Note: the PDK is modified. The flow below ran on ASAP7 with modified .lib files, in which the cells' delays, pin capacitances and power were randomly rescaled. The results are therefore not those of the original ASAP7. The other PDK files (.lef, .gds, wire RC) are unchanged.

[config.mk]
export PLATFORM = asap7
export DESIGN_NAME = fast2slow_tx
export DESIGN_NICKNAME = d
export VERILOG_FILES = /design/src/rtl/fast2slow_tx.sv
export SDC_FILE = /design/constraint.sdc
export NUM_CORES = 1
export LEC_CHECK = 0
export BUFFER_PORTS_ARGS = -buffer_cell BUFx2_ASAP7_75t_R
export CORE_MARGIN = 1
export CORE_UTILIZATION = 40
export CORNER = TC
export CTS_BUF_LIST = BUFx4_ASAP7_75t_R BUFx8_ASAP7_75t_R
export CTS_CLUSTER_DIAMETER = 25
export DETAILED_ROUTE_END_ITERATION = 10
export HOLD_SLACK_MARGIN = 10.0
export PLACE_DENSITY = 0.6
export SYNTH_ARGS = -nofsm -noshare
export SYNTH_HDL_FRONTEND = slang
export SYNTH_SLANG_ARGS = --single-unit
export TC_NLDM_LIB_FILES = /design/modified/asap7sc7p5t_AO_RVT_TT_nldm_211120.lib /design/modified/asap7sc7p5t_INVBUF_RVT_TT_nldm_220122.lib /design/modified/asap7sc7p5t_OA_RVT_TT_nldm_211120.lib /design/modified/asap7sc7p5t_SIMPLE_RVT_TT_nldm_211120.lib /design/modified/asap7sc7p5t_SEQ_RVT_TT_nldm_220123.lib
[constraint.sdc]
# times in ps, capacitances in fF
create_clock -name f_clk -period 245 [get_ports f_clk]
set_input_delay 36.75 -clock f_clk [delete_from_list [all_inputs] [get_ports f_clk]]
set_output_delay 36.75 -clock f_clk [all_outputs]
set_load 5 [all_outputs]
[src/rtl/fast2slow_tx.sv]
// rtl/fast2slow_tx.sv - fast-side pulse-to-4-phase req/ack sender with saturating pending counter
module fast2slow_tx #(
    parameter int SYNC_STAGES = 2,
    parameter int CNT_W       = 4
) (
    input  logic f_clk,
    input  logic frst,
    input  logic i_sgl,
    input  logic i_ack,
    output logic o_req,
    output logic o_busy,
    output logic o_done,
    output logic o_drop
);

    localparam logic [1:0] IDLE = 2'd0;
    localparam logic [1:0] REQ  = 2'd1;
    localparam logic [1:0] REL  = 2'd2;

    localparam logic [CNT_W-1:0] PEND_MAX  = {CNT_W{1'b1}};
    localparam logic [CNT_W-1:0] PEND_ONE  = {{(CNT_W-1){1'b0}}, 1'b1};
    localparam logic [CNT_W-1:0] PEND_ZERO = {CNT_W{1'b0}};

    logic [SYNC_STAGES-1:0] r_sync;
    logic [1:0]             r_state;
    logic [CNT_W-1:0]       r_pend;
    logic                   r_req;
    logic                   r_done;
    logic                   r_drop;

    logic                   w_ack_s;
    logic                   w_pend_nz;
    logic [1:0]             w_state_n;
    logic [CNT_W-1:0]       w_pend_n;
    logic                   w_req_n;
    logic                   w_done_n;
    logic                   w_drop_n;

    assign w_ack_s   = r_sync[SYNC_STAGES-1];
    assign w_pend_nz = (r_pend != PEND_ZERO);

    always_ff @(posedge f_clk or posedge frst) begin
        if (frst) begin
            r_sync <= '0;
        end else begin
            r_sync <= {r_sync[SYNC_STAGES-2:0], i_ack};
        end
    end

    always_comb begin
        w_state_n = r_state;
        w_pend_n  = r_pend;
        w_req_n   = r_req;
        w_done_n  = 1'b0;
        w_drop_n  = 1'b0;
        case (r_state)
            IDLE: begin
                w_req_n = 1'b0;
                if (i_sgl || w_pend_nz) begin
                    w_state_n = REQ;
                    w_req_n   = 1'b1;
                end
                // A pulse arriving with work pending consumes one and queues one: net zero.
                if (!i_sgl && w_pend_nz) begin
                    w_pend_n = r_pend - PEND_ONE;
                end
            end
            REQ: begin
                w_req_n = 1'b1;
                if (w_ack_s) begin
                    w_state_n = REL;
                    w_req_n   = 1'b0;
                end
            end
            REL: begin
                w_req_n = 1'b0;
                if (!w_ack_s) begin
                    w_state_n = IDLE;
                    w_done_n  = 1'b1;
                end
            end
            default: begin
                w_state_n = IDLE;
                w_req_n   = 1'b0;
            end
        endcase
        if ((r_state == REQ || r_state == REL) && i_sgl) begin
            if (r_pend == PEND_MAX) begin
                w_drop_n = 1'b1;
            end else begin
                w_pend_n = r_pend + PEND_ONE;
            end
        end
    end

    always_ff @(posedge f_clk or posedge frst) begin
        if (frst) begin
            r_state <= IDLE;
            r_pend  <= PEND_ZERO;
            r_req   <= 1'b0;
            r_done  <= 1'b0;
            r_drop  <= 1'b0;
        end else begin
            r_state <= w_state_n;
            r_pend  <= w_pend_n;
            r_req   <= w_req_n;
            r_done  <= w_done_n;
            r_drop  <= w_drop_n;
        end
    end

    assign o_req  = r_req;
    assign o_done = r_done;
    assign o_drop = r_drop;
    assign o_busy = (r_state != IDLE) | w_pend_nz;

endmodule

[asap7_excerpts/config.mk]
# Excerpt of asap7/config.mk
# The design's config.mk overrides what is set with ?=.
export DONT_USE_CELLS          = *x1p*_ASAP7* *xp*_ASAP7*
export DONT_USE_CELLS          += SDF* ICG*
export IO_PLACER_H             ?= M4
export IO_PLACER_V             ?= M5
export PLACE_DENSITY ?= 0.60
export MIN_ROUTING_LAYER       ?= M2
export MIN_CLK_ROUTING_LAYER   ?= M4
export MAX_ROUTING_LAYER       ?= M7
[asap7_excerpts/tech.lef]
# Excerpt of asap7/lef/asap7_tech_1x_201209.lef
LAYER M1
  TYPE ROUTING ;
  DIRECTION VERTICAL ;
  PITCH 0.036 ;
  WIDTH 0.018 ;
END M1
LAYER M2
  TYPE ROUTING ;
  DIRECTION HORIZONTAL ;
  WIDTH 0.018 ;
  PITCH 0.045 0.036 ;
END M2
LAYER M3
  TYPE ROUTING ;
  DIRECTION VERTICAL ;
  PITCH 0.036 ;
  WIDTH 0.018 ;
END M3
LAYER M4
  TYPE ROUTING ;
  DIRECTION HORIZONTAL ;
  PITCH 0.048 ;
  WIDTH 0.024 ;
END M4
LAYER M5
  TYPE ROUTING ;
  DIRECTION VERTICAL ;
  PITCH 0.048 ;
  WIDTH 0.024 ;
END M5
LAYER M6
  TYPE ROUTING ;
  DIRECTION HORIZONTAL ;
  PITCH 0.064 ;
  WIDTH 0.032 ;
END M6
LAYER M7
  TYPE ROUTING ;
  DIRECTION VERTICAL ;
  PITCH 0.064 ;
  WIDTH 0.032 ;
  TYPE ROUTING ;
  DIRECTION VERTICAL ;
END M7
# Excerpt of asap7/lef/asap7sc7p5t_28_R_1x_220121a.lef
SITE asap7sc7p5t
  CLASS CORE ;
  SIZE 0.054 BY 0.270 ;
END asap7sc7p5t
[asap7_excerpts/setRC.tcl]
# Excerpt of asap7/setRC.tcl
# kohm/um and fF/um, for estimates until the routed wires are extracted.
set_layer_rc -layer M2 -resistance 4.62311E-02 -capacitance 1.84542E-01
set_layer_rc -layer M3 -resistance 3.63251E-02 -capacitance 1.53955E-01
set_layer_rc -layer M4 -resistance 2.03083E-02 -capacitance 1.89434E-01
set_layer_rc -layer M5 -resistance 1.93005E-02 -capacitance 1.71593E-01
set_layer_rc -layer M6 -resistance 1.18619E-02 -capacitance 1.76146E-01
set_layer_rc -layer M7 -resistance 1.25311E-02 -capacitance 1.47030E-01
set_wire_rc -signal -resistance 3.23151E-02 -capacitance 1.73323E-01
set_wire_rc -clock -resistance 5.13971E-02 -capacitance 1.44549E-01
[asap7_excerpts/modified/cells.lib]
/* modified .lib (not the original values) */
/* Excerpt of the modified library that the flow read. Cells: for some kinds of gate, the type with
   the most total area after synthesis of run 1. It also covers part of the worst setup path after
   layout of run 1. Delay tables are given for some arcs of that path, cut to the rows and columns
   near its slews and loads. Further tables are examples, with their first few index points only.
   Units and nominal conditions, the same in each file, are given once. Other cells, attributes and
   tables are omitted. */
/* /design/modified/asap7sc7p5t_AO_RVT_TT_nldm_211120.lib (modified) */
library (asap7sc7p5t_AO_RVT_TT_nldm_211120) {
  delay_model : table_lookup;
  capacitive_load_unit (1,ff);
  leakage_power_unit : "1pW";
  time_unit : "1ps";
  voltage_unit : "1V";
  nom_voltage : 0.7;
  lu_table_template (delay_template_7x7_x1) {
    variable_1 : input_net_transition;
    variable_2 : total_output_net_capacitance;
  }
  cell (AO21x1_ASAP7_75t_R) {
    area : 0.08748;
    leakage_power () {
      value : 154.093;
    }
    pin (Y) {
      direction : output;
      function : "(A1 * A2) + (B)";
      timing () {
        related_pin : "A1";
        timing_sense : positive_unate;
        timing_type : combinational;
        cell_rise (delay_template_7x7_x1) {
          index_1 ("5, 10");
          index_2 ("0.72, 1.44");
          values ( \
            "18.3431, 21.9433", \
            "19.5619, 23.1604" \
          );
        }
      }
    }
    pin (A1) {
      direction : input;
      capacitance : 0.550465;
    }
    pin (A2) {
      direction : input;
      capacitance : 0.56432;
    }
    pin (B) {
      direction : input;
      capacitance : 0.56503;
    }
  }
}
/* /design/modified/asap7sc7p5t_INVBUF_RVT_TT_nldm_220122.lib (modified) */
library (asap7sc7p5t_INVBUF_RVT_TT_nldm_211120) {
  lu_table_template (delay_template_7x7_x1) {
    variable_1 : input_net_transition;
    variable_2 : total_output_net_capacitance;
  }
  power_lut_template (power_template_7x7_x1) {
    variable_1 : input_transition_time;
    variable_2 : total_output_net_capacitance;
  }
  cell (BUFx6f_ASAP7_75t_R) {
    area : 0.1458;
    leakage_power () {
      value : 613.908;
    }
    pin (Y) {
      direction : output;
      function : "A";
      timing () {
        related_pin : "A";
        timing_sense : positive_unate;
        timing_type : combinational;
        cell_fall (delay_template_7x7_x1) {
          index_1 ("10, 20");
          index_2 ("2.88, 5.76");
          values ( \
            "16.4478, 18.5407", \
            "19.7722, 21.8354" \
          );
        }
      }
      internal_power () {
        related_pin : "A";
        rise_power (power_template_7x7_x1) {
          index_1 ("5, 10, 20");
          index_2 ("2.88, 5.76");
          values ( \
            "0.580834, 0.607145", \
            "0.568877, 0.593298", \
            "0.552128, 0.572482" \
          );
        }
      }
    }
    pin (A) {
      direction : input;
      capacitance : 1.11867;
    }
  }
  cell (INVx1_ASAP7_75t_R) {
    area : 0.04374;
    leakage_power () {
      value : 67.018;
    }
    pin (Y) {
      direction : output;
      function : "!A";
      internal_power () {
        related_pin : "A";
        rise_power (power_template_7x7_x1) {
          index_1 ("5, 10, 20");
          index_2 ("0.72, 1.44, 2.88");
          values ( \
            "0.237073, 0.243276, 0.247467", \
            "0.226662, 0.232514, 0.234306", \
            "0.223012, 0.226711, 0.234064" \
          );
        }
      }
    }
    pin (A) {
      direction : input;
      capacitance : 0.650924;
    }
  }
  cell (INVx2_ASAP7_75t_R) {
    area : 0.05832;
    pin (Y) {
      direction : output;
      function : "!A";
      timing () {
        related_pin : "A";
        timing_sense : negative_unate;
        timing_type : combinational;
        cell_fall (delay_template_7x7_x1) {
          index_1 ("10, 20, 40, 80");
          index_2 ("1.44, 2.88");
          values ( \
            "10.1605, 13.6767", \
            "13.3372, 18.0386", \
            "17.5137, 24.0118", \
            "22.8508, 31.8395" \
          );
        }
      }
    }
    pin (A) {
      direction : input;
      capacitance : 1.25245;
    }
  }
}
/* /design/modified/asap7sc7p5t_OA_RVT_TT_nldm_211120.lib (modified) */
library (asap7sc7p5t_OA_RVT_TT_nldm_211120) {
  lu_table_template (delay_template_7x7_x1) {
    variable_1 : input_net_transition;
    variable_2 : total_output_net_capacitance;
  }
  cell (OA211x2_ASAP7_75t_R) {
    area : 0.11664;
    leakage_power () {
      value : 161.615;
    }
    pin (Y) {
      direction : output;
      function : "(A1 * B * C) + (A2 * B * C)";
      timing () {
        related_pin : "A1";
        timing_sense : positive_unate;
        timing_type : combinational;
        cell_rise (delay_template_7x7_x1) {
          index_1 ("5, 10, 20");
          index_2 ("1.44, 2.88, 5.76");
          values ( \
            "34.9059, 40.461, 49.7358", \
            "36.7755, 42.3376, 51.6014", \
            "40.8822, 46.4242, 55.6607" \
          );
        }
      }
    }
    pin (A1) {
      direction : input;
      capacitance : 0.439283;
    }
    pin (A2) {
      direction : input;
      capacitance : 0.465217;
    }
    pin (B) {
      direction : input;
      capacitance : 0.354431;
    }
    pin (C) {
      direction : input;
      capacitance : 0.364009;
    }
  }
}
/* /design/modified/asap7sc7p5t_SIMPLE_RVT_TT_nldm_211120.lib (modified) */
library (asap7sc7p5t_SIMPLE_RVT_TT_nldm_211120) {
  lu_table_template (delay_template_7x7_x1) {
    variable_1 : input_net_transition;
    variable_2 : total_output_net_capacitance;
  }
  cell (AND3x1_ASAP7_75t_R) {
    area : 0.08748;
    leakage_power () {
      value : 138.041;
    }
    pin (Y) {
      direction : output;
      function : "(A * B * C)";
      timing () {
        related_pin : "C";
        timing_sense : positive_unate;
        timing_type : combinational;
        cell_rise (delay_template_7x7_x1) {
          index_1 ("10, 20, 40, 80");
          index_2 ("0.72, 1.44");
          values ( \
            "32.5411, 37.5558", \
            "34.888, 39.8895", \
            "38.7765, 43.9008", \
            "44.7321, 49.9639" \
          );
        }
      }
    }
    pin (A) {
      direction : input;
      capacitance : 0.613345;
    }
    pin (B) {
      direction : input;
      capacitance : 0.575136;
    }
    pin (C) {
      direction : input;
      capacitance : 0.574382;
    }
  }
  cell (AND4x2_ASAP7_75t_R) {
    area : 0.11664;
    pin (Y) {
      direction : output;
      function : "(A * B * C * D)";
      timing () {
        related_pin : "D";
        timing_sense : positive_unate;
        timing_type : combinational;
        cell_rise (delay_template_7x7_x1) {
          index_1 ("10, 20, 40, 80");
          index_2 ("1.44, 2.88");
          values ( \
            "49.3084, 55.6455", \
            "51.4249, 57.7758", \
            "55.1052, 61.4587", \
            "60.896, 67.4096" \
          );
        }
      }
    }
    pin (A) {
      direction : input;
      capacitance : 0.617866;
    }
    pin (B) {
      direction : input;
      capacitance : 0.573201;
    }
    pin (C) {
      direction : input;
      capacitance : 0.57063;
    }
    pin (D) {
      direction : input;
      capacitance : 0.588449;
    }
  }
  cell (NAND2x1_ASAP7_75t_R) {
    area : 0.08748;
    leakage_power () {
      value : 83.0243;
    }
    pin (Y) {
      direction : output;
      function : "(!A) + (!B)";
      timing () {
        related_pin : "A";
        timing_sense : negative_unate;
        timing_type : combinational;
        cell_rise (delay_template_7x7_x1) {
          index_1 ("5, 10, 20");
          index_2 ("0.72, 1.44");
          values ( \
            "12.4525, 16.0096", \
            "14.511, 18.1848", \
            "18.9008, 22.5054" \
          );
        }
      }
    }
    pin (A) {
      direction : input;
      capacitance : 1.18822;
    }
    pin (B) {
      direction : input;
      capacitance : 1.1884;
    }
  }
  cell (NOR2x1_ASAP7_75t_R) {
    area : 0.08748;
    leakage_power () {
      value : 59.9058;
    }
    pin (Y) {
      direction : output;
      function : "(!A * !B)";
      timing () {
        related_pin : "A";
        timing_sense : negative_unate;
        timing_type : combinational;
        cell_rise (delay_template_7x7_x1) {
          index_1 ("5, 10, 20");
          index_2 ("0.72, 1.44");
          values ( \
            "10.8255, 14.098", \
            "12.5793, 15.8777", \
            "15.3639, 19.0341" \
          );
        }
      }
    }
    pin (A) {
      direction : input;
      capacitance : 0.921251;
    }
    pin (B) {
      direction : input;
      capacitance : 0.935806;
    }
  }
  cell (OR3x1_ASAP7_75t_R) {
    area : 0.08748;
    leakage_power () {
      value : 139.289;
    }
    pin (Y) {
      direction : output;
      function : "(A) + (B) + (C)";
      timing () {
        related_pin : "A";
        timing_sense : positive_unate;
        timing_type : combinational;
        cell_rise (delay_template_7x7_x1) {
          index_1 ("5, 10, 20");
          index_2 ("0.72, 1.44");
          values ( \
            "18.8927, 23.2383", \
            "21.2722, 25.6096", \
            "25.3547, 29.7026" \
          );
        }
      }
    }
    pin (A) {
      direction : input;
      capacitance : 0.585594;
    }
    pin (B) {
      direction : input;
      capacitance : 0.547531;
    }
    pin (C) {
      direction : input;
      capacitance : 0.547815;
    }
  }
  cell (TIEHIx1_ASAP7_75t_R) {
    area : 0.04374;
    leakage_power () {
      value : 1.10481;
    }
    pin (H) {
      direction : output;
      function : "1";
    }
  }
  cell (XOR2x1_ASAP7_75t_R) {
    area : 0.17496;
    leakage_power () {
      value : 232.071;
    }
    pin (Y) {
      direction : output;
      function : "(A * !B) + (!A * B)";
      timing () {
        related_pin : "A";
        timing_sense : positive_unate;
        timing_type : combinational;
        when : "!B";
        cell_rise (delay_template_7x7_x1) {
          index_1 ("5, 10, 20");
          index_2 ("0.72, 1.44");
          values ( \
            "20.6274, 24.4108", \
            "22.6793, 26.3885", \
            "26.5369, 30.209" \
          );
        }
      }
    }
    pin (A) {
      direction : input;
      capacitance : 1.33672;
    }
    pin (B) {
      direction : input;
      capacitance : 1.33987;
    }
  }
}
/* /design/modified/asap7sc7p5t_SEQ_RVT_TT_nldm_220123.lib (modified) */
library (asap7sc7p5t_SEQ_RVT_TT_nldm_220123) {
  lu_table_template (delay_template_7x7) {
    variable_1 : input_net_transition;
    variable_2 : total_output_net_capacitance;
  }
  power_lut_template (passive_power_template_7x1) {
    variable_1 : input_transition_time;
  }
  cell (DFFASRHQNx1_ASAP7_75t_R) {
    area : 0.37908;
    leakage_power () {
      value : 343.38;
    }
    pin (QN) {
      direction : output;
      function : "IQN";
      timing () {
        related_pin : "CLK";
        timing_sense : non_unate;
        timing_type : rising_edge;
        cell_rise (delay_template_7x7) {
          index_1 ("10, 20");
          index_2 ("1.44, 2.88, 5.76");
          values ( \
            "67.5069, 77.4073, 93.7725", \
            "71.4192, 81.3089, 97.6685" \
          );
        }
      }
    }
    pin (CLK) {
      direction : input;
      capacitance : 0.421238;
      internal_power () {
        when : "(!D * !RESETN * !SETN * !QN)";
        rise_power (passive_power_template_7x1) {
          index_1 ("5, 10");
          values ( \
            "0.397851, 0.393521" \
          );
        }
      }
    }
    pin (D) {
      direction : input;
      capacitance : 0.511128;
    }
    pin (RESETN) {
      direction : input;
      capacitance : 0.673209;
    }
    pin (SETN) {
      direction : input;
      capacitance : 0.9823;
    }
    ff (IQN,IQNN) {
      clear : "!SETN";
      clocked_on : "CLK";
      next_state : "!D";
      preset : "!RESETN";
    }
  }
}
# results with the modified .lib
-- The excerpt's cells in the synthesized netlist of run 1
- cells by type (cell type ; number ; total area (sq um)):
    DFFASRHQNx1 ; 11 ; 4.170
    BUFx6f ; 5 ; 0.729
    INVx1 ; 14 ; 0.612
    AND3x1 ; 4 ; 0.350
    NAND2x1 ; 4 ; 0.350
    OA211x2 ; 3 ; 0.350
    OR3x1 ; 4 ; 0.350
    AO21x1 ; 2 ; 0.175
    NOR2x1 ; 2 ; 0.175
    XOR2x1 ; 1 ; 0.175
    AND4x2 ; 1 ; 0.117
    INVx2 ; 1 ; 0.058
    TIEHIx1 ; 1 ; 0.044
    other types (11) ; 16 ; 1.735
    all cells ; 69 ; 9.390

-- Cell delays on the worst setup path of the routed design of run 1
Extracted parasitics: loads include the wires, and delays are computed at the effective capacitance, not at the whole load.
- path kind: reg-to-output
- clock arrival at the launching flip-flop: 44.3 ps
- arc by arc (cell type ; pins ; transitions ; wire delay to the input (ps) ; input slew (ps) ; load (fF) ; arc delay (ps)):
    DFFASRHQNx1 ; CLK to QN ; rise to rise ; 0.0 ; 15.0 ; 1.50 ; 69.8
    AND4x2 ; D to Y ; rise to rise ; 0.2 ; 31.1 ; 1.64 ; 54.3
    AND3x1 ; C to Y ; rise to rise ; 0.3 ; 23.7 ; 1.40 ; 40.3
    INVx2 ; A to Y ; rise to fall ; 0.1 ; 24.9 ; 1.25 ; 13.7
    BUFx6f ; A to Y ; fall to fall ; 0.1 ; 14.1 ; 5.11 ; 19.2
- data arrival time: 242.6 ps
- required time: 208.2 ps
- slack: -34.3 ps

# results with the modified .lib
==> results.py, run 1 <==
metrics = {
    "synth": {
        "synth_warnings": 1,
        "synth_top_area_share_pct": 44.41,
        "synthesis.area_sq_um": 9.390,
        "ys_seq_area_share_pct": 44.41,
        "syn_inst": 69,
        "yosys-top-cells-area": "DFFASRHQNx1 44%, BUFx6f 7.8%, INVx1 6.5%",
        "postSynthAreaPerCell_sq_um": 0.1361,
        "synth_seq_cells": 11,
        "synth_cell_types": 24,
        "synth_top_cell_by_area": "DFFASRHQNx1",
    },
    "sta": {
        "fin_skew_ps": 1.549,
        "tightest_slew_ps": 119.8,
        "finalCritPeriodShare_pct": 114.0,
        "finalMaxSlewViolations": 0,
        "fmax_ghz": 3.580,
        "period_minus_slack_ps": 279.3,
        "finalHoldViolCount": 0,
        "finalSetupViolCount": 6,
        "rsz0062_at_grt": "yes",
        "slew_headroom_pct": 62.56,
        "setup_ws_ps": -34.35,
    },
    "layout": {
        "fin_cells": 134,
        "diodes": 0,
        "drive_above_1_share_pct": 41.00,
        "regArea_sq_um": 4.170,
        "multi_input_area_sq_um": 3.587,
        "fin_util_pct": 55.92,
        "fillers": 107,
        "final_cell_mix": "15 x BUFx3, 12 x INVx1, 11 x DFFASRHQNx1, 11 x TIEHIx1, 8 x BUFx2",
        "layout.cells.most_common": "BUFx3",
        "syn2layout_area_growth_pct": 31.36,
        "fin_nets": 105,
    },
    "global_route": {
        "grt_pass1_wl_microns": 277,
        "grt_overflow": 0,
        "grt_pass1_vias": 645,
        "grt_max_degree": 12,
        "track_usage_pct": 4.803,
    },
    "floorplan": {
        "rows": 17,
        "core_sq_um": 22.06,
        "die_x_microns": 6.844,
        "dieHeight_microns": 6.844,
        "dieArea_sq_um": 46.84,
        "initial_core_util_pct": 42.57,
        "ios": 8,
    },
    "route": {
        "wirelength_microns": 163,
        "drt-m2-wl_microns": 53,
        "via_per_inst": 5.119,
        "wl_m4_microns": 13,
        "wl_per_cell_microns": 1.216,
        "wl_m3_microns": 87,
        "drc": 0,
        "drtAntennaViolNets": 0,
        "dr.pass1.iters": 2,
        "num_vias": 686,
        "drt_iter0_drc": 1,
    },
    "placement": {
        "dp_hpwl_microns": 118.1,
        "io_buffers": 7,
        "routabilityCongestion": 0.4849,
        "dp.cells": 124,
    },
    "worst_setup_path": {
        "cp_max_fo": 2,
        "cp-end-kind": "primary output",
        "worst-setup-path-type": "register to primary output",
        "worstPathRequired_ps": 208,
        "cp.arrival_ps": 243,
        "r2r_cells": 4,
        "startpoint_type": "register",
    },
    "hold_path": {
        "min_path_type": "primary input to async pin",
    },
    "clock_tree": {
        "cts_max_level": 1,
        "cts.path.max_buffers": 2,
        "cts.sinks": 11,
        "clk_pin_slew_ps": 15,
        "cts_tree": "built",
        "root_buffer": "BUFx4",
        "insertion_delay_ps": 45,
        "numCtsBuffers": 3,
    },
    "power_and_ir_drop": {
        "ir_worst_vdd_uv": 8822,
        "p_leak_uw": 0.01264,
        "p_per_area_nw_per_um2": 28310,
    },
    "run_status": {
        "status": "finished, violations left",
        "violations": "negative setup slack",
    },
    "run": {
        "drv_cap": 0,
    },
}
[through the flow]
stage | TNS, ps | hold slack, ps | total power, uW | setup slack [ps] | cell area, sq um
2_1_floorplan | -113.5 | 24.71 | 287.7 | -33.37 | 9.842
3_3_place_gp | -48.61 | 39.43 | 301.4 | -22.13 | 11.39
3_5_place_dp | -51.28 | 39.52 | 302.1 | -21.43 | 11.39
4_1_cts | -97.07 | 14.31 | 346.7 | -36.29 | 12.23
5_1_grt | -140.1 | 15.82 | 360.5 | -39.80 | 12.33
6_report | -88.02 | 12.50 | 349.2 | -34.35 | 12.33
[state kept, by name, summed over array words and instances, names as in the netlist]
signal   cells
r_pend       4
r_state      2
r_sync       2
o_done       1
o_drop       1
o_req        1
[repair_timing]
item	in CTS	in global routing
hold buffers	2	0
pin swaps	8	5
setup endpoints to repair	7	8
endpoints found under the hold margin	1	0
setup buffers	3	1
gates resized for setup	2	1
[critical path, stage by stage, from the launching register on]
cell         delay (ps)
DFFASRHQNx1          70
AND4x2               54
AND3x1               40
INVx2                14
BUFx6f               19
[power breakdown]
| part | switching, uW | leakage [uW] | internal (uW) |
|---|---|---|---|
| combinational | 76.6 | 0.00970 | 105 |
| sequential | 11.6 | 0.00233 | 109 |
| clock | 18.8 | 0.000604 | 27.4 |
| total | 107 | 0.0126 | 242 |
[cells by family after synthesis]
kind of cell	Yosys count	share of synthesized area [%]
AND/OR/NAND/NOR	25	25.16
XOR/XNOR	1	1.863
AO/OA/AOI/OAI	9	11.18
flip-flops	11	44.41
buffers and inverters	22	16.93
other	1	0.4658
[final cells by class]
class,instances,area share [%]
Clock buffer,3,2.482
Clock inverter,1,0.4728
Inverter,15,5.674
Multi-Input combinational cell,35,29.08
Sequential cell,11,33.81
Tap cell,34,8.038
Tie cell,11,3.901
Timing Repair Buffer,24,16.55
[final timing paths]
path / startpoint / slack, ps / endpoint
max: r_pend[3] / -34 / o_busy
min: frst / 13 / o_drop
max reg2reg: r_state[1] / -15 / r_pend[1]
min reg2reg: r_sync[0] / 61 / r_sync[1]
max in group asynchronous: frst / 207 / r_state[1]
min in group f_clk: i_ack / 21 / r_sync[0]
[routing by layer]
metal	GRT usage [%]	vias up	share of wire, %
M7	0	-	0
M5	3.327	0	4.9
M4	1.801	9	8.0
M6	0	0	0
M1	-	272	-
M3	9.692	36	53
M2	8.771	369	33
[synth_stat cells]
master        n
AND4x2        1
AND5x1        2
AND3x1        4
OR3x1         4
AOI211x1      1
DFFASRHQNx1  11
INVx2         1
AND2x2        2
OR2x2         1
OA211x2       3
OR4x2         1
INVx1        14
TIEHIx1       1
BUFx4f        1
NOR2x1        2
XOR2x1        1
OR4x1         3
AO21x1        2
BUFx2         1
OA21x2        2
BUFx6f        5
OAI22x1       1
NAND2x1       4
AND4x1        1
(Power assumes the default switching activity.)
==> run 2, diff against run 1 <==
--- a/config.mk
+++ b/config.mk
@@ -13,7 +13,7 @@
 export CTS_CLUSTER_DIAMETER = 25
 export DETAILED_ROUTE_END_ITERATION = 10
 export HOLD_SLACK_MARGIN = 10.0
-export PLACE_DENSITY = 0.6
+export PLACE_DENSITY = 0.62
 export SYNTH_ARGS = -nofsm -noshare
 export SYNTH_HDL_FRONTEND = slang
 export SYNTH_SLANG_ARGS = --single-unit
# results with the modified .lib
==> results.py, run 2 (synthesis gave the netlist of run 1 again) <==
metrics = {
    "worst_setup_path": {
        "startpoint_type": "register",
        "critical_path.max_stage_delay_ps": 70,
        "cp_top_family": "simple AND/OR/NAND/NOR gates",
        "worstPathRequired_ps": 208,
        "cp.arrival_ps": 242,
        "cpMaxStageDelayCell": "DFFASRHQNx1",
        "r2r_start": "r_state[1]",
        "startpoint": "r_pend[0]",
        "cp_max_fo": 2,
        "crit_buf_inv": 2,
        "worst-setup-path-type": "register to primary output",
        "cp-end-kind": "primary output",
        "cp_cell_sequence": "AND4x2, AND3x1, INVx2, BUFx6f",
    },
    "placement": {
        "io_buffers": 7,
        "dp.cells": 130,
        "routabilityCongestion": 0.4767,
        "dp_hpwl_microns": 115.4,
    },
    "floorplan": {
        "initial_core_util_pct": 42.57,
        "rows": 17,
        "die_x_microns": 6.844,
        "ios": 8,
        "dieHeight_microns": 6.844,
        "core_sq_um": 22.06,
        "dieArea_sq_um": 46.84,
    },
    "route": {
        "drc": 0,
        "dr.pass1.iters": 2,
        "drtAntennaViolNets": 0,
        "wirelength_microns": 149,
        "num_vias": 693,
        "via_per_inst": 4.986,
        "drt_iter0_drc": 6,
        "wl_per_cell_microns": 1.072,
    },
    "global_route": {
        "grt_pass1_vias": 611,
        "grt_overflow": 0,
        "grt_max_degree": 12,
        "track_usage_pct": 4.167,
        "grt_pass1_wl_microns": 254,
    },
    "layout": {
        "largest_register": "r_pend",
        "fin_cells": 139,
        "fillers": 132,
        "final_cell_mix": "19 x BUFx3, 12 x INVx1, 11 x DFFASRHQNx1, 11 x TIEHIx1, 8 x BUFx2",
        "layout.cells.most_common": "BUFx3",
        "largest_register_ffs": 4,
        "fin_util_pct": 58.63,
        "drive_above_1_share_pct": 44.76,
        "diodes": 0,
        "syn2layout_area_growth_pct": 37.73,
        "reg_top3": "r_pend (4), r_state (2), r_sync (2)",
        "fin_nets": 110,
    },
    "run_status": {
        "violations": "negative setup slack",
        "status": "finished, violations left",
    },
    "clock_tree": {
        "insertion_delay_ps": 43,
        "root_buffer": "BUFx4",
        "cts_tree": "built",
        "cts.path.max_buffers": 2,
        "cts_max_level": 1,
        "numCtsBuffers": 3,
        "clk_pin_slew_ps": 14,
        "cts.sinks": 11,
    },
    "power_and_ir_drop": {
        "p_leak_uw": 0.01364,
        "p_per_area_nw_per_um2": 29570,
        "ir_worst_vdd_uv": 9084,
    },
    "sta": {
        "finalSetupViolCount": 6,
        "finalMaxSlewViolations": 0,
        "finalHoldViolCount": 0,
        "period_minus_slack_ps": 278.6,
        "rsz0062_at_grt": "yes",
        "tightest_slew_ps": 117.6,
        "fin_skew_ps": 1.159,
        "setup_ws_ps": -33.61,
        "fmax_ghz": 3.589,
        "slew_headroom_pct": 63.26,
        "finalCritPeriodShare_pct": 113.7,
    },
    "run": {
        "drv_cap": 0,
    },
    "hold_path": {
        "min_path_type": "primary input to async pin",
    },
}
[run 2: metrics by stage]
step | power, uW | setup TNS [ps] | hold WS (ps) | setup WS, ps | instance area, sq um
2_1_floorplan | 287.7 | -113.5 | 24.71 | -33.37 | 9.842
3_3_place_gp | 324.6 | -19.11 | 39.40 | -10.57 | 11.97
3_5_place_dp | 324.9 | -23.11 | 39.52 | -8.971 | 11.97
4_1_cts | 382.5 | -59.89 | 15.72 | -35.14 | 12.92
5_1_grt | 392.8 | -95.92 | 18.38 | -39.36 | 12.93
6_report | 382.4 | -59.38 | 13.89 | -33.61 | 12.93
[run 2: metal layers]
metal | vias to the layer above | GRT usage (%) | routed length [microns] | share of wire [%]
M3 | 39 | 7.073 | 65 | 44
M1 | 282 | - | - | -
M2 | 368 | 10.06 | 65 | 44
M4 | 4 | 1.115 | 13 | 8.7
M7 | - | 0 | 0 | 0
M6 | 0 | 0 | 0 | 0
M5 | 0 | 2.364 | 5 | 3.4
[run 2: power by group]
group          switching, uW  internal (uW)
logic                   88.1            128
registers               6.76            110
clock network           16.1           33.7
[run 2: worst reg2reg max path, stage by stage, from the launching register on]
cell and delay (ps):
DFFASRHQNx1 62, BUFx3 23, XOR2x1 36, NAND2x1 28
OA211x2 49, OR4x1 51
[run 2: worst paths after layout]
path	endpoint	slack, ps	cells past startpoint
max in group asynchronous	r_state[1]	207	2
max	o_busy	-34	4
min in group f_clk	r_sync[0]	22	3
max reg2reg	r_pend[2]	-10	5
min	o_req	14	2
min reg2reg	r_sync[1]	59	1
[run 2: area by class of cell]
cell class | instances | area [sq um] | area share (%)
tie | 11 | 0.4811 | 3.720
multi-input combinational | 35 | 3.645 | 28.18
timing repair buffer | 29 | 2.537 | 19.62
tap | 34 | 0.9914 | 7.666
sequential | 11 | 4.170 | 32.24
inverter | 15 | 0.6998 | 5.411
clock buffer | 4 | 0.4082 | 3.157
[run 2: timing repair]
item / in CTS / in global routing
pin swaps: 5 / 6
resized for setup: 3 / 1
setup buffers: 3 / 0
setup endpoints to repair: 6 / 6
endpoints found under the hold margin: 1 / 0
hold buffers: 2 / 0
